This design was run with a modified .lib file in place of the original IHP SG13G2 PDK's. Gate delays, capacitances and power were changed (see the excerpt below), so these are not the results of the original IHP SG13G2. The PDK's .lef, .gds and wire RC files are unchanged.

[config.mk]
export PLATFORM = ihp-sg13g2
export DESIGN_NAME = conv_frame_ctrl
export DESIGN_NICKNAME = d
export VERILOG_FILES = /design/src/rtl/conv_pkg.sv /design/src/rtl/conv_frame_ctrl_pos_counter.sv /design/src/rtl/conv_frame_ctrl.sv
export SDC_FILE = /design/constraint.sdc
export NUM_CORES = 1
export LEC_CHECK = 0
export CAP_MARGIN = 20
export CORE_UTILIZATION = 56
export CTS_CLUSTER_SIZE = 5
export DETAILED_ROUTE_END_ITERATION = 7
export DONT_BUFFER_PORTS = 1
export LIB_FILES = /design/modified/sg13g2_stdcell_typ_1p20V_25C.lib
export PLACE_DENSITY = 0.77
export SETUP_SLACK_MARGIN = 0.3
export SYNTH_ARGS = -nofsm -noshare
export SYNTH_HDL_FRONTEND = slang
export SYNTH_SLANG_ARGS = --single-unit
[constraint.sdc]
create_clock -name clk -period 1.27 [get_ports clk]
set_input_delay 0.127 -clock clk [delete_from_list [all_inputs] [get_ports clk]]
set_output_delay 0.127 -clock clk [all_outputs]
set_load 0.02 [all_outputs]
[src/rtl/conv_pkg.sv]
// Shared types and defaults for the convolution frame controller.
// Holds the FSM encoding and counter width helper.
package conv_pkg;

    localparam int IMG_W_DEF = 502;
    localparam int IMG_H_DEF = 502;
    localparam int CH_DEF    = 3;
    localparam int K_DEF     = 3;

    typedef enum logic [2:0] {
        S_IDLE,
        S_KERNEL,
        S_PIXEL,
        S_DRAIN,
        S_DONE
    } state_e;

    // Bits needed to count 0..n-1, never less than one.
    function automatic int cnt_w(input int n);
        return (n <= 1) ? 1 : $clog2(n);
    endfunction

endpackage

[src/rtl/conv_frame_ctrl_pos_counter.sv]
// Nested chan/col/row position counter for one pixel frame.
// last_o flags the increment of the frame's final byte.
module pos_counter
    import conv_pkg::*;
#(
    parameter int W = IMG_W_DEF,
    parameter int H = IMG_H_DEF,
    parameter int C = CH_DEF
) (
    input  logic                  clk_i,
    input  logic                  rst_i,
    input  logic                  clr_i,
    input  logic                  inc_i,
    output logic [cnt_w(W)-1:0]   col_o,
    output logic [cnt_w(H)-1:0]   row_o,
    output logic                  last_o
);

    localparam int CHW = cnt_w(C);
    localparam int CW  = cnt_w(W);
    localparam int RW  = cnt_w(H);

    localparam logic [CHW-1:0] CH_END  = CHW'(C - 1);
    localparam logic [CW-1:0]  COL_END = CW'(W - 1);
    localparam logic [RW-1:0]  ROW_END = RW'(H - 1);

    logic [CHW-1:0] chan_q, chan_d;
    logic [CW-1:0]  col_q, col_d;
    logic [RW-1:0]  row_q, row_d;
    logic           chan_end, col_end, row_end;

    assign chan_end = (chan_q == CH_END);
    assign col_end  = (col_q == COL_END);
    assign row_end  = (row_q == ROW_END);
    assign last_o   = inc_i && chan_end && col_end && row_end;
    assign col_o    = col_q;
    assign row_o    = row_q;

    // Next position: channel wraps into column, column into row.
    always_comb begin
        chan_d = chan_q;
        col_d  = col_q;
        row_d  = row_q;
        if (clr_i) begin
            chan_d = '0;
            col_d  = '0;
            row_d  = '0;
        end else if (inc_i) begin
            if (chan_end) begin
                chan_d = '0;
                if (col_end) begin
                    col_d = '0;
                    row_d = row_end ? '0 : row_q + RW'(1);
                end else begin
                    col_d = col_q + CW'(1);
                end
            end else begin
                chan_d = chan_q + CHW'(1);
            end
        end
    end

    // Position registers.
    always_ff @(posedge clk_i) begin
        if (rst_i) begin
            chan_q <= '0;
            col_q  <= '0;
            row_q  <= '0;
        end else begin
            chan_q <= chan_d;
            col_q  <= col_d;
            row_q  <= row_d;
        end
    end

endmodule

[src/rtl/conv_frame_ctrl.sv]
// Frame sequencer: kernel load, pixel stream, drain, done.
// Issues compute/transmit strobes and tracks overrun errors.
module conv_frame_ctrl
    import conv_pkg::*;
#(
    parameter int IMG_W = IMG_W_DEF,
    parameter int IMG_H = IMG_H_DEF,
    parameter int CH    = CH_DEF,
    parameter int K     = K_DEF
) (
    input  logic clk,
    input  logic rst,
    input  logic start,
    input  logic abort,
    input  logic rx_valid,
    input  logic send_busy,
    output logic kernel_we,
    output logic pixel_we,
    output logic cal_we,
    output logic send_we,
    output logic frame_done,
    output logic busy,
    output logic err_overrun
);

    localparam int KB = K * K * CH;
    localparam int KW = cnt_w(KB);
    localparam int CW = cnt_w(IMG_W);
    localparam int RW = cnt_w(IMG_H);

    localparam logic [KW-1:0] K_LAST = KW'(KB - 1);
    localparam logic [CW-1:0] COL_TH = CW'(K - 1);
    localparam logic [RW-1:0] ROW_TH = RW'(K - 1);

    state_e        state_q, state_d;
    logic [KW-1:0] kcnt_q, kcnt_d;
    logic          cal_q, cal_d;
    logic          send_q, send_d;
    logic          last_q, last_d;
    logic          err_q, err_d;
    logic          pos_clr, pos_inc, pos_last;
    logic [CW-1:0] col;
    logic [RW-1:0] row;

    pos_counter #(
        .W (IMG_W),
        .H (IMG_H),
        .C (CH)
    ) u_pos (
        .clk_i  (clk),
        .rst_i  (rst),
        .clr_i  (pos_clr),
        .inc_i  (pos_inc),
        .col_o  (col),
        .row_o  (row),
        .last_o (pos_last)
    );

    // Next state, counter control, strobe requests and error flag.
    always_comb begin
        state_d = state_q;
        kcnt_d  = kcnt_q;
        err_d   = err_q;
        cal_d   = 1'b0;
        send_d  = 1'b0;
        last_d  = 1'b0;
        pos_clr = 1'b0;
        pos_inc = 1'b0;
        if (send_q && send_busy) err_d = 1'b1;
        if (abort) begin
            state_d = S_IDLE;
            kcnt_d  = '0;
            pos_clr = 1'b1;
        end else begin
            case (state_q)
                S_IDLE: begin
                    if (start) begin
                        state_d = S_KERNEL;
                        kcnt_d  = '0;
                        pos_clr = 1'b1;
                        err_d   = 1'b0;
                    end
                end
                S_KERNEL: begin
                    if (rx_valid) begin
                        if (kcnt_q == K_LAST) begin
                            kcnt_d  = '0;
                            state_d = S_PIXEL;
                        end else begin
                            kcnt_d = kcnt_q + KW'(1);
                        end
                    end
                end
                S_PIXEL: begin
                    if (last_q) begin
                        state_d = S_DRAIN;
                        if (rx_valid) err_d = 1'b1;
                    end else if (rx_valid) begin
                        pos_inc = 1'b1;
                        cal_d   = 1'b1;
                        send_d  = (row >= ROW_TH) && (col >= COL_TH);
                        last_d  = pos_last;
                    end
                end
                S_DRAIN: begin
                    if (rx_valid) err_d = 1'b1;
                    if (!send_busy) state_d = S_DONE;
                end
                S_DONE: begin
                    if (rx_valid) err_d = 1'b1;
                    state_d = S_IDLE;
                end
                default: state_d = S_IDLE;
            endcase
        end
    end

    // State, kernel count, strobe pipeline and sticky error.
    always_ff @(posedge clk) begin
        if (rst) begin
            state_q <= S_IDLE;
            kcnt_q  <= '0;
            cal_q   <= 1'b0;
            send_q  <= 1'b0;
            last_q  <= 1'b0;
            err_q   <= 1'b0;
        end else begin
            state_q <= state_d;
            kcnt_q  <= kcnt_d;
            cal_q   <= cal_d;
            send_q  <= send_d;
            last_q  <= last_d;
            err_q   <= err_d;
        end
    end

    assign kernel_we   = (state_q == S_KERNEL);
    assign pixel_we    = (state_q == S_PIXEL);
    assign frame_done  = (state_q == S_DONE);
    assign busy        = (state_q != S_IDLE);
    assign cal_we      = cal_q;
    assign send_we     = send_q;
    assign err_overrun = err_q;

endmodule

[ihp-sg13g2_excerpts/config.mk]
# Some lines of ihp-sg13g2/config.mk
# A value set with ?= is a default, which the design's own settings replace.
export DONT_USE_CELLS += \
sg13g2_lgcp_1 \
sg13g2_sighold \
sg13g2_slgcp_1 \
sg13g2_dfrbp_2
export IO_PLACER_V ?= Metal2
export IO_PLACER_H ?= Metal3
export CORE_MARGIN ?= 17.5
export PLACE_DENSITY ?= 0.65
export MIN_ROUTING_LAYER    ?= Metal2
export MAX_ROUTING_LAYER    ?= Metal5
[ihp-sg13g2_excerpts/tech.lef]
# Some lines of ihp-sg13g2/lef/sg13g2_tech.lef
LAYER Metal1
  TYPE ROUTING ;
  DIRECTION HORIZONTAL ;
  PITCH 0.42 ;
  WIDTH 0.16 ;
END Metal1
LAYER Metal2
  TYPE ROUTING ;
  DIRECTION VERTICAL ;
  PITCH 0.48 ;
  WIDTH 0.20 ;
END Metal2
LAYER Metal3
  TYPE ROUTING ;
  DIRECTION HORIZONTAL ;
  PITCH 0.42 ;
  WIDTH 0.20 ;
END Metal3
LAYER Metal4
  TYPE ROUTING ;
  DIRECTION VERTICAL ;
  PITCH 0.48 ;
  WIDTH 0.20 ;
END Metal4
LAYER Metal5
  TYPE ROUTING ;
  DIRECTION HORIZONTAL ;
  PITCH 0.42 ;
  WIDTH 0.20 ;
END Metal5
# Some lines of ihp-sg13g2/lef/sg13g2_stdcell.lef
SITE CoreSite
  CLASS CORE ;
  SIZE 0.48 BY 3.78 ;
END CoreSite
[ihp-sg13g2_excerpts/setRC.tcl]
# Some lines of ihp-sg13g2/setRC.tcl
# kohm/um and pF/um, for estimates until the routed wires are extracted.
set_layer_rc -layer Metal2 -resistance 2.53519E-03 -capacitance 1.69121E-04
set_layer_rc -layer Metal3 -resistance 1.54329E-03 -capacitance 1.82832E-04
set_layer_rc -layer Metal4 -resistance 6.31424E-04 -capacitance 1.66454E-04
set_layer_rc -layer Metal5 -resistance 6.84051E-04 -capacitance 8.57431E-05
set_wire_rc -signal -resistance 2.07259E-03 -capacitance 1.73072E-04
set_wire_rc -clock -resistance 2.48603E-03 -capacitance 1.44812E-04
[ihp-sg13g2_excerpts/modified/cells.lib]
/* Modified .lib (not the original IHP SG13G2 values) */
/* Excerpt of the modified library that the flow read. Cells: for some kinds of gate, the type with
   the most total area after synthesis of the first run. Some cells of the worst setup path after
   layout of the first run are included. Delay tables are given for some arcs of that path, cut to
   the rows and columns near its slews and loads. Further tables are examples, with their first few
   index points only. Everything else is left out. */
/* /design/modified/sg13g2_stdcell_typ_1p20V_25C.lib (modified) */
library (sg13g2_stdcell_typ_1p20V_25C) {
  delay_model : table_lookup;
  capacitive_load_unit (1,pf);
  leakage_power_unit : "1pW";
  time_unit : "1ns";
  voltage_unit : "1V";
  input_threshold_pct_fall : 50;
  input_threshold_pct_rise : 50;
  nom_voltage : 1.2;
  output_threshold_pct_fall : 50;
  output_threshold_pct_rise : 50;
  slew_lower_threshold_pct_fall : 20;
  slew_lower_threshold_pct_rise : 20;
  slew_upper_threshold_pct_fall : 80;
  slew_upper_threshold_pct_rise : 80;
  power_lut_template (POWER_7x7ds1) {
    variable_1 : input_transition_time;
    variable_2 : total_output_net_capacitance;
  }
  lu_table_template (TIMING_DELAY_7x7ds1) {
    variable_1 : input_net_transition;
    variable_2 : total_output_net_capacitance;
  }
  power_lut_template (passive_POWER_7x1ds1) {
    variable_1 : input_transition_time;
  }
  cell (sg13g2_a21oi_1) {
    area : 9.072;
    cell_leakage_power : 95.0159;
    pin (Y) {
      direction : "output";
      function : "!((A1*A2)+B1)";
      max_capacitance : 0.3;
      timing () {
        related_pin : "A2";
        timing_sense : negative_unate;
        timing_type : combinational;
        cell_fall (TIMING_DELAY_7x7ds1) {
          index_1 ("0.0966, 0.174");
          index_2 ("0.001, 0.0234, 0.039");
          values ( \
            "0.0717999, 0.173827, 0.237723", \
            "0.0905413, 0.205844, 0.272311" \
          );
        }
      }
    }
    pin (A1) {
      direction : "input";
      capacitance : 0.00313448;
    }
    pin (A2) {
      direction : "input";
      capacitance : 0.00317147;
    }
    pin (B1) {
      direction : "input";
      capacitance : 0.00299342;
    }
  }
  cell (sg13g2_and2_1) {
    area : 9.072;
    cell_leakage_power : 121.097;
    pin (X) {
      direction : "output";
      function : "(A*B)";
      max_capacitance : 0.3;
      timing () {
        related_pin : "A";
        timing_sense : positive_unate;
        timing_type : combinational;
        cell_rise (TIMING_DELAY_7x7ds1) {
          index_1 ("0.0186, 0.0966");
          index_2 ("0.001, 0.0234, 0.039");
          values ( \
            "0.0629826, 0.128328, 0.169846", \
            "0.0935628, 0.159833, 0.201278" \
          );
        }
      }
    }
    pin (A) {
      direction : "input";
      capacitance : 0.00294937;
    }
    pin (B) {
      direction : "input";
      capacitance : 0.0029419;
    }
  }
  cell (sg13g2_buf_2) {
    area : 9.072;
    pin (X) {
      direction : "output";
      function : "A";
      max_capacitance : 0.6;
      timing () {
        related_pin : "A";
        timing_sense : positive_unate;
        timing_type : combinational;
        cell_rise (TIMING_DELAY_7x7ds1) {
          index_1 ("0.174, 0.3294");
          index_2 ("0.001, 0.0468, 0.078");
          values ( \
            "0.175422, 0.283739, 0.348977", \
            "0.22766, 0.342278, 0.406454" \
          );
        }
      }
    }
    pin (A) {
      direction : "input";
      capacitance : 0.00225256;
    }
  }
  cell (sg13g2_buf_8) {
    area : 23.5872;
    cell_leakage_power : 505.664;
    pin (X) {
      direction : "output";
      function : "A";
      max_capacitance : 2.4;
    }
    pin (A) {
      direction : "input";
      capacitance : 0.00736657;
    }
  }
  cell (sg13g2_dfrbpq_1) {
    area : 48.9888;
    cell_leakage_power : 413.518;
    pin (Q) {
      direction : "output";
      function : "IQ";
      max_capacitance : 0.3;
      timing () {
        related_pin : "CLK";
        timing_sense : non_unate;
        timing_type : rising_edge;
        cell_rise (TIMING_DELAY_7x7ds1) {
          index_1 ("0.0186, 0.0966");
          index_2 ("0.0234, 0.039");
          values ( \
            "0.225987, 0.270169", \
            "0.264896, 0.309197" \
          );
        }
      }
    }
    pin (CLK) {
      direction : "input";
      capacitance : 0.00238192;
      internal_power () {
        rise_power (passive_POWER_7x1ds1) {
          index_1 ("0.0186, 0.0966, 0.174");
          values ( \
            "0.012041, 0.0116199, 0.0116487" \
          );
        }
      }
    }
    pin (D) {
      direction : "input";
      capacitance : 0.00122087;
    }
    pin (RESET_B) {
      direction : "input";
      capacitance : 0.00437453;
    }
    ff (IQ,IQN) {
      clear : "RESET_B'";
      clocked_on : "CLK";
      next_state : "D";
    }
  }
  cell (sg13g2_inv_1) {
    area : 5.4432;
    cell_leakage_power : 33.3917;
    pin (Y) {
      direction : "output";
      function : "!(A)";
      max_capacitance : 0.3;
      timing () {
        related_pin : "A";
        timing_sense : negative_unate;
        timing_type : combinational;
        cell_rise (TIMING_DELAY_7x7ds1) {
          index_1 ("0.0186, 0.0966, 0.174");
          index_2 ("0.001, 0.0234");
          values ( \
            "0.0193308, 0.0798031", \
            "0.0374434, 0.119736", \
            "0.0464917, 0.151368" \
          );
        }
      }
    }
    pin (A) {
      direction : "input";
      capacitance : 0.00295347;
    }
  }
  cell (sg13g2_mux2_1) {
    area : 18.144;
    cell_leakage_power : 216.778;
    pin (X) {
      direction : "output";
      function : "(!S*A0)+(S*A1)";
      max_capacitance : 0.3;
      timing () {
        related_pin : "A0";
        timing_sense : positive_unate;
        timing_type : combinational;
        cell_rise (TIMING_DELAY_7x7ds1) {
          index_1 ("0.0186, 0.0966");
          index_2 ("0.001, 0.0234");
          values ( \
            "0.0940926, 0.1782", \
            "0.136389, 0.220893" \
          );
        }
      }
    }
    pin (A0) {
      direction : "input";
      capacitance : 0.00236347;
    }
    pin (A1) {
      direction : "input";
      capacitance : 0.00245192;
    }
    pin (S) {
      direction : "input";
      capacitance : 0.00429276;
    }
  }
  cell (sg13g2_nand3_1) {
    area : 9.072;
    pin (Y) {
      direction : "output";
      function : "!(A*B*C)";
      max_capacitance : 0.3;
      timing () {
        related_pin : "A";
        timing_sense : negative_unate;
        timing_type : combinational;
        cell_fall (TIMING_DELAY_7x7ds1) {
          index_1 ("0.0966, 0.174");
          index_2 ("0.001, 0.0234");
          values ( \
            "0.0826105, 0.258326", \
            "0.101904, 0.300272" \
          );
        }
      }
    }
    pin (A) {
      direction : "input";
      capacitance : 0.0024766;
    }
    pin (B) {
      direction : "input";
      capacitance : 0.00258816;
    }
    pin (C) {
      direction : "input";
      capacitance : 0.00256209;
    }
  }
  cell (sg13g2_nand4_1) {
    area : 10.8864;
    cell_leakage_power : 54.9431;
    pin (Y) {
      direction : "output";
      function : "!(A*B*C*D)";
      max_capacitance : 0.3;
    }
    pin (A) {
      direction : "input";
      capacitance : 0.00246909;
    }
    pin (B) {
      direction : "input";
      capacitance : 0.00258889;
    }
    pin (C) {
      direction : "input";
      capacitance : 0.002605;
    }
    pin (D) {
      direction : "input";
      capacitance : 0.00257943;
    }
  }
  cell (sg13g2_nor2_1) {
    area : 7.2576;
    cell_leakage_power : 80.4358;
    pin (Y) {
      direction : "output";
      function : "!(A+B)";
      max_capacitance : 0.3;
      internal_power () {
        related_pin : "B";
        rise_power (POWER_7x7ds1) {
          index_1 ("0.0186, 0.0966, 0.174");
          index_2 ("0.001, 0.0234, 0.039");
          values ( \
            "0.0021685, 0.0025741, 0.00257653", \
            "0.00208752, 0.0023282, 0.00236268", \
            "0.00223711, 0.00230673, 0.00232521" \
          );
        }
      }
    }
    pin (A) {
      direction : "input";
      capacitance : 0.00361841;
    }
    pin (B) {
      direction : "input";
      capacitance : 0.00347368;
    }
  }
  cell (sg13g2_nor4_1) {
    area : 10.8864;
    pin (Y) {
      direction : "output";
      function : "!(A+B+C+D)";
      max_capacitance : 0.3;
      timing () {
        related_pin : "C";
        timing_sense : negative_unate;
        timing_type : combinational;
        cell_rise (TIMING_DELAY_7x7ds1) {
          index_1 ("0.0966, 0.174");
          index_2 ("0.001, 0.0234");
          values ( \
            "0.145879, 0.468464", \
            "0.166256, 0.497842" \
          );
        }
      }
    }
    pin (A) {
      direction : "input";
      capacitance : 0.00355423;
    }
    pin (B) {
      direction : "input";
      capacitance : 0.00357357;
    }
    pin (C) {
      direction : "input";
      capacitance : 0.00353707;
    }
    pin (D) {
      direction : "input";
      capacitance : 0.00337078;
    }
  }
  cell (sg13g2_o21ai_1) {
    area : 9.072;
    cell_leakage_power : 63.32;
    pin (Y) {
      direction : "output";
      function : "!((A1+A2)*B1)";
      max_capacitance : 0.3;
      timing () {
        related_pin : "A1";
        timing_sense : negative_unate;
        timing_type : combinational;
        cell_rise (TIMING_DELAY_7x7ds1) {
          index_1 ("0.0966, 0.174");
          index_2 ("0.001, 0.0234, 0.039");
          values ( \
            "0.152557, 0.409651, 0.581875", \
            "0.182214, 0.454024, 0.626878" \
          );
        }
      }
    }
    pin (A1) {
      direction : "input";
      capacitance : 0.003911;
    }
    pin (A2) {
      direction : "input";
      capacitance : 0.0038751;
    }
    pin (B1) {
      direction : "input";
      capacitance : 0.00372317;
    }
  }
  cell (sg13g2_or3_1) {
    area : 12.7008;
    cell_leakage_power : 69.4961;
    pin (X) {
      direction : "output";
      function : "(A+B+C)";
      max_capacitance : 0.3;
      timing () {
        related_pin : "A";
        timing_sense : positive_unate;
        timing_type : combinational;
        cell_rise (TIMING_DELAY_7x7ds1) {
          index_1 ("0.0186, 0.0966, 0.174");
          index_2 ("0.001, 0.0234");
          values ( \
            "0.0639108, 0.130875", \
            "0.104388, 0.171742", \
            "0.131907, 0.200342" \
          );
        }
      }
    }
    pin (A) {
      direction : "input";
      capacitance : 0.00293148;
    }
    pin (B) {
      direction : "input";
      capacitance : 0.00285622;
    }
    pin (C) {
      direction : "input";
      capacitance : 0.00271548;
    }
  }
  cell (sg13g2_tiehi) {
    area : 7.2576;
    cell_leakage_power : 55.7435;
    pin (L_HI) {
      direction : "output";
      function : "1";
    }
  }
  cell (sg13g2_xor2_1) {
    area : 14.5152;
    cell_leakage_power : 170.032;
    pin (X) {
      direction : "output";
      function : "(A^B)";
      max_capacitance : 0.3;
      timing () {
        related_pin : "A";
        timing_sense : non_unate;
        timing_type : combinational;
        cell_rise (TIMING_DELAY_7x7ds1) {
          index_1 ("0.0186, 0.0966, 0.174");
          index_2 ("0.001, 0.0234, 0.039");
          values ( \
            "0.0728205, 0.236427, 0.348481", \
            "0.108301, 0.277471, 0.389889", \
            "0.130014, 0.312021, 0.425381" \
          );
        }
      }
      internal_power () {
        related_pin : "B";
        rise_power (POWER_7x7ds1) {
          index_1 ("0.0186, 0.0966, 0.174");
          index_2 ("0.001, 0.0234, 0.039");
          values ( \
            "0.00816371, 0.00768268, 0.00743399", \
            "0.0073631, 0.00729933, 0.00713865", \
            "0.00718429, 0.00720862, 0.0070907" \
          );
        }
      }
    }
    pin (A) {
      direction : "input";
      capacitance : 0.00666451;
    }
    pin (B) {
      direction : "input";
      capacitance : 0.00595731;
    }
  }
}
(results with the modified .lib)
======== The excerpt's cells in the synthesized netlist of the first run ========
cells by type
  library cell                   count  area of all instances (um^2)
  dfrbpq_1                       32     1567.6
  nor2_1                         26     188.7
  xor2_1                         11     159.7
  a21oi_1                        13     117.9
  nand4_1                        8      87.1
  and2_1                         9      81.6
  nand3_1                        9      81.6
  o21ai_1                        9      81.6
  nor4_1                         6      65.3
  mux2_1                         3      54.4
  buf_8                          2      47.2
  inv_1                          6      32.7
  or3_1                          2      25.4
  buf_2                          2      18.1
  tiehi                          1      7.3
  types not in the excerpt (18)  55     582.4
  all cells                      194    3198.7

======== Cell delays on the worst setup path of the routed design of the first run ========
With extracted wires. A load is pins plus wire; the timer also models wire resistance, so a delay can differ from the table's value at that load.
launch
  kind .................................... register to register
  clock arrival at the launching flip-flop .. 0.3348 ns
arcs
  library cell  arc       edges         input wire delay (ns)  input transition (ns)  fanout  load capacitance (pF)  arc delay (ns)
  dfrbpq_1      CLK to Q  rise to rise  0.0000                 0.0533                 6       0.0262                 0.2509
  nand3_1       A to Y    rise to fall  0.0003                 0.1142                 2       0.0112                 0.1691
  nor4_1        C to Y    fall to rise  0.0002                 0.1463                 1       0.0047                 0.2133
  buf_2         A to X    rise to rise  0.0000                 0.1838                 5       0.0231                 0.2310
  a21oi_1       B1 to Y   rise to fall  0.0002                 0.0911                 2       0.0139                 0.0847
  o21ai_1       A1 to Y   fall to rise  0.0002                 0.1072                 1       0.0048                 0.2001
  a21oi_1       A2 to Y   rise to fall  0.0000                 0.1403                 1       0.0051                 0.1024
end of the path
  data arrival time ....................... 1.5872 ns
  required time ........................... 1.4932 ns
  slack ................................... -0.0940 ns

(results with the modified .lib)
==> flow_summary_export.csv, run 1 <==
group,metric,value,unit
status,outcome,"finished with violations",
status,violations,"negative setup slack",
cts,clkLatencyLatePin,0.34,ns
timing,max_freq,733,MHz
cts,tritoncts,"built",
drt,first_pass_iters,4,
drt,ant_nets,0,
cells_and_area,nNetsFinal,313,
floorplan,ios,13,
global_route,use_metal2,22.2,%
job,max_cap_viol_count,0,
timing,setup_ws,-0.0940,ns
place,dp_slack,-0.100,ns
worst_setup_path,crit_top_cell,"a21oi_1",
floorplan,die_area,0.0122,sq mm
floorplan,die_h,111,um
place,routabilityCongestion,0.457,
worst_setup_path,end_kind,"flip-flop",
floorplan,core,0.00538,sq mm
floorplan,rows,19,
cells_and_area,area_delta_synth_final,38.3,%
synthesis,seq_area_frac_synth,49.0,%
worst_setup_path,critPathLaunchType,"flip-flop",
global_route,top_usage_layer,"Metal2",
cells_and_area,mostFrequentLayoutCells,"67 x buf_1, 32 x tiehi, 23 x dfrbpq_1",
cells_and_area,mostFrequentLayoutCell,"buf_1",
place,dp_hpwl,4.48,mm
synthesis,netlist_area,0.00320,sq mm
cts,clk_path_buf_depth,2,
place,post-place-cells,258,
timing,report.final.hold_viol_count,0,
drt,first_iter_violations,184,
synthesis,synth_area_per_cell,16.5,sq um
cts,root_buffer,"buf_4",
cells_and_area,finalNonFillerCells,312,
min_path,hp-class,"primary input to flip-flop",
drt,avgRoutedWirePerCell,23.5,um
timing,min_period,1.36,ns
timing,rsz0062_at_grt,"true",
floorplan,taps,0,
worst_setup_path,crit_fanout,6,
synthesis,synthFlopType,"dfrbpq_1",
synthesis,synth-seq-cells,32,
synthesis,synth_area_leaders,"dfrbpq_1 49%, nor2_1 5.9%, xor2_1 5.0%",
worst_setup_path,max_stage_delay,0.25,ns
cts,cts.clk_slew.worst_paths,0.06,ns
cts,numCtsBuffers,9,
cells_and_area,drive_gt1_share,20.5,%
cells_and_area,diodes,0,
drt,vias_per_cell,6.00,
timing,drv_slew,0,
power,power.leakage,79.6,nW
global_route,grt_pass1_vias,1759,
cells_and_area,final_util,82.3,%
power,p_per_area,457,mW/mm^2
synthesis,synth_top_area_cell,"dfrbpq_1",
global_route,antenna_found_initial,0,
cts,cts_sinks,32,
timing,whs,0.106,ns
timing,timing.setup.tns,-1.43,ns
global_route,grt_overflow,0,
worst_setup_path,critPathRequiredTime,1.49,ns
global_route,grt_use_metal4,0,%
worst_setup_path,crit_chain,"nand3_1 -> nor4_1 -> buf_2 -> a21oi_1 -> o21ai_1 -> a21oi_1",
global_route,use_metal3,11.0,%
worst_setup_path,worst_ep_arrival_time,1.59,ns
synthesis,synth_cell_type_count,33,
global_route,grt_util_all_layers,7.93,%
timing,finalSetupViolations,23,
floorplan,die_x,111,um
drt,post-route-drc-count,0,
power,irDropWorstVdd,3830,uV
synthesis,syn-instance-count,194,
worst_setup_path,slowest_stage,"dfrbpq_1",
place,io_buffers,0,
global_route,grt_start_max_net_pins,9,
drt,vias,1872,
drt,wl,7.32,mm
worst_setup_path,worstSetupPathType,"flip-flop to flip-flop",
synthesis,netlist.area_leader.share,49.0,%
floorplan,start_util,59.5,%
global_route,grt_pass1_wl,10.8,mm
timing,fin_skew,0.00924,ns
synthesis,yosysWarnings,1,
cts,htree_levels,3,
timing,worstMarginPinSlew,0.316,ns
timing,drv_fanout,0,
timing,relSlewSlack,87.4,%
timing,fin_crit_sh,107,%
## power breakdown
group / internal, W / switching, W
clock: 0.000217 / 0.000245
sequential: 0.00148 / 0.00000144
combinational: 0.0000270 / 0.0000521
total: 0.00172 / 0.000299
## cells by family after synthesis
logic type | Yosys count | synth area share, %
and+or+nand+nor | 107 | 31.6
other | 1 | 0.227
xor gates and xnor gates | 13 | 5.90
muxes | 3 | 1.70
buffers and inverters | 12 | 3.74
DFF | 32 | 49.0
AOI/OAI and AO/OA | 26 | 7.83
## synthesized netlist by cell type (all sizes together), types with 3 or more instances
| cell type | n |
|---|---|
| dfrbpq | 32 |
| nor2 | 26 |
| a21oi | 13 |
| nand2 | 11 |
| nor3 | 11 |
| xor2 | 11 |
| and2 | 9 |
| nand2b | 9 |
| nand3 | 9 |
| o21ai | 9 |
| nand4 | 8 |
| nor4 | 7 |
| buf | 6 |
| inv | 6 |
| and3 | 3 |
| and4 | 3 |
| mux2 | 3 |
| nand3b | 3 |
| nor2b | 3 |
## through the flow
step | total power (W) | area (sq um)
3_5_place_dp | 0.00156 | 3630
3_3_place_gp | 0.00156 | 3630
2_1_floorplan | 0.00155 | 3450
6_report | 0.00202 | 4430
4_1_cts | 0.00200 | 4220
5_1_grt | 0.00208 | 4430
## routing by layer
metal / vias to the layer above / wire length, um / part of all wire [%]
Metal1: 903 / - / -
Metal2: 855 / 3650 / 50
Metal3: 112 / 2910 / 40
Metal4: 2 / 742 / 10
Metal5: - / 12 / 0.16
## area by class of cell
cell class / instances / area (sq um)
clock buffer: 16 / 181
fill: 189 / 953
inverter: 6 / 47.2
multi-input combinational: 149 / 1630
sequential: 32 / 1580
tie: 32 / 232
timing repair buffer: 77 / 746
## worst max-delay path, delay by kind of cell (launching register included)
family                 cells  cell delay [ns]
AO/OA/AOI/OAI              3             0.38
buffers and inverters      1             0.23
flip-flops                 1             0.25
AND/OR/NAND/NOR            2             0.38
## sequential cells by signal, indices dropped and copies added, names as in the netlist
| register | flops |
|---|---|
| send_we | 1 |
| err_overrun | 1 |
| u_pos.row_o | 9 |
| last_q | 1 |
| state_q | 3 |
| cal_we | 1 |
| kcnt_q | 5 |
| u_pos.chan_q | 2 |
| u_pos.col_o | 9 |
## worst paths after layout
kind,from,endpoint,slack (ns),cells after the start
worst max-delay path,u_pos.row_o[5]$_SDFFE_PP0P_,u_pos.row_o[6]$_SDFFE_PP0P_,-0.09,6
worst min-delay path,rx_valid,state_q[1]$_SDFFE_PP0P_,0.11,4
worst min register to register,u_pos.row_o[7]$_SDFFE_PP0P_,u_pos.row_o[7]$_SDFFE_PP0P_,0.34,2
worst max register to register,u_pos.row_o[5]$_SDFFE_PP0P_,u_pos.row_o[6]$_SDFFE_PP0P_,-0.09,6
## timing repair
action                                  in CTS  in global routing
pin swaps                                   24                 25
setup buffers                               22                 13
gates resized for setup                     41                 17
hold buffers                                 2                  1
endpoints found under the hold margin        8                  8
endpoints found under the setup margin      35                 35
(Power assumes the default switching activity.)
==> run 2: changes to the inputs <==
CORE_UTILIZATION = 40   (was 56)
PLACE_DENSITY = unset   (was 0.77)
(results with the modified .lib)
==> run 2 against run 1 <==
- the flow still finishes with violations (negative setup slack)
- final area decreased by 2.2%
- worst hold slack worse by 0.023 ns
- global-route usage shrank 2.5 points
- clock power is 4% lower
- sequential share of layout area grew 0.60 points
- critical path depth up 3
- first-iteration DRC count shrank 16%
- register-to-register slack barely moved
- clock-buffer cell count unchanged
- sequential power barely moved
- die area rose by 27%
- critical path type unchanged
- critical endpoint is now err_overrun$_SDFF_PP0_
==> flow_summary_export.csv, run 2 (synthesis results as in run 1) <==
group,metric,value,unit
status,outcome,"finished with violations",
status,violations,"negative setup slack",
global_route,grt_util_all_layers,5.40,%
place,dp_slack,-0.133,ns
drt,route.metal4.wl,188,um
timing,setup_ws,-0.109,ns
floorplan,ios,13,
power,total_power,0.00200,W
power,power.leakage,209,nW
cts,htree_levels,3,
drt,wl_metal3,2.37,mm
cells_and_area,diodes,0,
floorplan,taps,0,
floorplan,core,0.00772,sq mm
cells_and_area,final_util,56.1,%
cts,root_buffer,"buf_4",
global_route,grt_overflow,0,
worst_setup_path,critPathRequiredTime,1.48,ns
timing,fin_skew,0.00723,ns
drt,post-route-drc-count,0,
min_path,hp-class,"primary input to flip-flop",
cts,tritoncts,"built",
cts,clkLatencyLatePin,0.34,ns
worst_setup_path,worstSetupPathType,"flip-flop to flip-flop",
cells_and_area,fin_area,0.00433,sq mm
power,p_per_area,462,mW/mm^2
global_route,antenna_found_initial,0,
floorplan,die_x,124,um
cells_and_area,mostFrequentLayoutCell,"buf_1",
global_route,grt_start_max_net_pins,9,
place,dpl_cell_area,0.00370,sq mm
timing,drv_slew,0,
drt,ant_nets,0,
worst_setup_path,worst_ep_arrival_time,1.59,ns
cts,cts.clk_slew.worst_paths,0.06,ns
drt,avgRoutedWirePerCell,19.8,um
cts,cts_sinks,32,
cts,numCtsBuffers,9,
timing,drv_fanout,0,
timing,rsz0062_at_grt,"true",
cells_and_area,drive_gt1_share,20.2,%
timing,worstMarginPinSlew,0.282,ns
drt,first_iter_violations,155,
drt,first_pass_iters,4,
global_route,grt_pass1_wl,9.41,mm
place,dp_hpwl,4.09,mm
power,irDropWorstVdd,2670,uV
job,max_cap_viol_count,0,
cells_and_area,nNetsFinal,308,
timing,finalSetupViolations,18,
timing,max_freq,725,MHz
floorplan,die_area,0.0155,sq mm
drt,wl_metal2,3.53,mm
place,routabilityCongestion,0.440,
floorplan,die_h,124,um
drt,vias_per_cell,5.48,
timing,timing.setup.tns,-1.12,ns
place,io_buffers,0,
worst_setup_path,end_kind,"flip-flop",
worst_setup_path,r2r_setup_slack,-0.11,ns
drt,vias,1682,
drt,wl,6.09,mm
worst_setup_path,crit_fanout,5,
floorplan,rows,23,
timing,relSlewSlack,88.7,%
worst_setup_path,critPathLaunchType,"flip-flop",
timing,fin_crit_sh,109,%
global_route,grt_pass1_vias,1654,
cells_and_area,area_delta_synth_final,35.3,%
cells_and_area,nFillCells,452,
timing,report.final.hold_viol_count,0,
timing,min_period,1.38,ns
cells_and_area,mostFrequentLayoutCells,"61 x buf_1, 32 x tiehi, 28 x dfrbpq_1",
cts,clk_path_buf_depth,2,
floorplan,start_util,41.4,%
[run 2: metrics by stage]
step	instances	hold WS, ns
6_report	307	0.0830
5_1_grt	307	0.123
4_1_cts	301	0.0774
3_5_place_dp	266	0.193
3_3_place_gp	266	0.190
2_1_floorplan	225	0.184
[run 2: repair_timing]
action / 4_1_cts / 5_1_grt
hold endpoints to repair: 8 / 0
hold buffers: 3 / 0
pin swaps: 22 / 18
setup buffers: 16 / 6
setup endpoints to repair: 36 / 36
gates resized for setup: 30 / 20
[run 2: area by class of cell]
class / count / area, sq um / area share, %
repair buffers: 72 / 670 / 15.5
inverters: 6 / 39.9 / 0.922
multi-input cells: 149 / 1630 / 37.7
clock buffers: 16 / 181 / 4.19
tie cells: 32 / 232 / 5.37
flip-flops and latches: 32 / 1570 / 36.4
[run 2: critical path, cell delays in order, from the launching register on]
cell      delay [ns]
dfrbpq_1        0.19
buf_1           0.10
buf_2           0.13
buf_8           0.13
inv_4           0.03
nor3_2          0.15
buf_1           0.18
a21oi_1         0.05
o21ai_1         0.15
nor2b_1         0.15
[run 2: worst paths after layout]
check                               from                     endpoint  cells past startpoint
max reg2reg      state_q[2]$_SDFFE_PP0P_       err_overrun$_SDFF_PP0_                      9
min reg2reg  u_pos.row_o[7]$_SDFFE_PP0P_  u_pos.row_o[7]$_SDFFE_PP0P_                      2
min                            send_busy      state_q[0]$_SDFFE_PP0P_                      4
max              state_q[2]$_SDFFE_PP0P_       err_overrun$_SDFF_PP0_                      9
[run 2: metal layers]
layer	share of wire [%]	track usage, %
Metal2	58	14.7
Metal3	39	7.82
Metal4	3.1	0
Metal5	0	0
[run 2: power breakdown]
part | total (W) | internal, W | switching, W
registers | 0.00148 | 0.00148 | 0.000000879
clock network | 0.000444 | 0.000216 | 0.000227
logic | 0.0000756 | 0.0000268 | 0.0000487
==> run 3: changes to the inputs <==
PLACE_DENSITY = 0.66   (was unset)
(results with the modified .lib)
==> run 3 against run 2 <==
- the run still ends with negative setup slack unresolved
- setup slack lost 0.011 ns
- core utilization down 0.19 points
- final area fell by 0.34%
- largest power group unchanged
==> flow_summary_export.csv, run 3 (synthesis results as in run 1) <==
group,metric,value,unit
power,pwr-share-seq,73.7,%
job,max_cap_viol_count,0,
drt,route.metal4.wl,145,um
floorplan,die_area,0.0155,sq mm
floorplan,core,0.00772,sq mm
drt,ant_nets,0,
timing,finalSetupViolations,19,
worst_setup_path,crit_fanout,6,
floorplan,die_h,124,um
floorplan,rows,23,
cells_and_area,mostFrequentLayoutCell,"buf_1",
cells_and_area,drive_gt1_share,18.9,%
place,routabilityCongestion,0.444,
global_route,use_metal3,8.48,%
global_route,grt_util_all_layers,5.42,%
drt,first_iter_violations,79,
drt,wl_metal2,3.50,mm
cells_and_area,area_delta_synth_final,34.8,%
floorplan,start_util,41.4,%
cts,htree_levels,3,
worst_setup_path,critPathLaunchType,"flip-flop",
floorplan,die_x,124,um
power,p_per_area,466,mW/mm^2
global_route,use_metal2,13.9,%
place,io_buffers,0,
timing,min_period,1.39,ns
timing,relSlewSlack,88.5,%
power,internal_power,0.00172,W
cts,numCtsBuffers,9,
floorplan,taps,0,
floorplan,ios,13,
power,total_power,0.00201,W
power,irDropWorstVdd,4440,uV
timing,setup_ws,-0.120,ns
worst_setup_path,end_kind,"flip-flop",
worst_setup_path,worstSetupPathType,"flip-flop to flip-flop",
drt,wl_metal3,2.39,mm
cts,cts.clk_slew.worst_paths,0.06,ns
worst_setup_path,worst_ep_arrival_time,1.61,ns
cells_and_area,nNetsFinal,308,
power,clkPwrFrac,22.5,%
cells_and_area,mostFrequentLayoutCells,"61 x buf_1, 32 x tiehi, 25 x dfrbpq_1",
power,p_sw,0.000285,W
timing,whs,0.104,ns
place,dp_slack,-0.133,ns
global_route,grt_start_max_net_pins,9,
place,dp_hpwl,3.97,mm
cts,clk_path_buf_depth,2,
drt,avgRoutedWirePerCell,19.7,um
cts,tritoncts,"built",
cts,root_buffer,"buf_4",
timing,fin_skew,0.0119,ns
power,power.leakage,212,nW
timing,fin_crit_sh,109,%
cts,cts_sinks,32,
power,power_frac_comb,3.8,%
drt,vias,1665,
timing,rsz0062_at_grt,"true",
timing,drv_fanout,0,
power,swShare,14.2,%
global_route,antenna_found_initial,0,
global_route,grt_pass1_wl,9.40,mm
global_route,grt_pass1_vias,1629,
timing,report.final.hold_viol_count,0,
status,outcome,"finished with violations",
drt,post-route-drc-count,0,
global_route,grt_use_metal4,0,%
worst_setup_path,critPathRequiredTime,1.49,ns
timing,max_freq,719,MHz
global_route,grt_overflow,0,
drt,vias_per_cell,5.42,
global_route,top_usage_layer,"Metal2",
cts,clkLatencyLatePin,0.35,ns
drt,wl,6.04,mm
cells_and_area,diodes,0,
cells_and_area,nFillCells,454,
timing,drv_slew,0,
status,violations,"negative setup slack",
min_path,hp-class,"primary input to flip-flop",
drt,first_pass_iters,4,
timing,worstMarginPinSlew,0.288,ns
-- run 3: layout make-up --
class	instances	area [sq um]	area share, %
multi-input cells	149	1620	37.6
flip-flops and latches	32	1580	36.6
repair buffers	72	662	15.4
inverters	6	34.5	0.799
tie cells	32	232	5.38
clock buffers	16	181	4.21
-- run 3: worst max-delay path, cell delays in order, from the launching register on --
cell	delay (ns)
dfrbpq_2	0.20
nand2b_2	0.16
buf_1	0.15
nor4_2	0.24
nand4_1	0.24
xor2_1	0.18
nor2_1	0.09
-- run 3: worst paths after layout --
check | start | to | slack, ns | cells after the start
setup / recovery | state_q[2]$_SDFFE_PP0P_ | u_pos.col_o[5]$_SDFFE_PP0P_ | -0.12 | 6
hold / removal | rx_valid | state_q[1]$_SDFFE_PP0P_ | 0.10 | 4
setup reg to reg | state_q[2]$_SDFFE_PP0P_ | u_pos.col_o[5]$_SDFFE_PP0P_ | -0.12 | 6
hold reg to reg | u_pos.row_o[7]$_SDFFE_PP0P_ | u_pos.row_o[7]$_SDFFE_PP0P_ | 0.38 | 2
-- run 3: what timing repair did --
action,CTS,global route
endpoints found under the setup margin,35,35
setup buffers,10,12
pin swaps,19,33
endpoints found under the hold margin,8,0
gates resized for setup,22,27
hold buffers,3,0
-- run 3: metrics by stage --
stage                     setup TNS (ns)  area [sq um]  utilization, %  cells
after global placement            -0.498          3690            47.8    266
final                              -1.28          4310            55.9    307
after detailed placement          -0.632          3690            47.8    266
after floorplan                   -0.136          3450               -    225
after global routing               -3.74          4310            55.9    307
after CTS                         -0.859          4110            53.2    295
-- run 3: metal layers --
metal / vias up / share of wire, %
Metal5: - / 0
Metal1: 898 / -
Metal4: 0 / 2.4
Metal2: 741 / 58
Metal3: 26 / 40
-- run 3: power groups by stage --
| stage | clock network [W] | logic [W] | registers (W) |
|---|---|---|---|
| 4_1_cts | 0.000472 | 0.0000648 | 0.00148 |
| 3_5_place_dp | 0 | 0.0000531 | 0.00151 |
| 5_1_grt | 0.000515 | 0.0000852 | 0.00148 |
| 3_3_place_gp | 0 | 0.0000528 | 0.00151 |
| 6_report | 0.000451 | 0.0000768 | 0.00148 |
| 2_1_floorplan | 0 | 0.0000430 | 0.00151 |
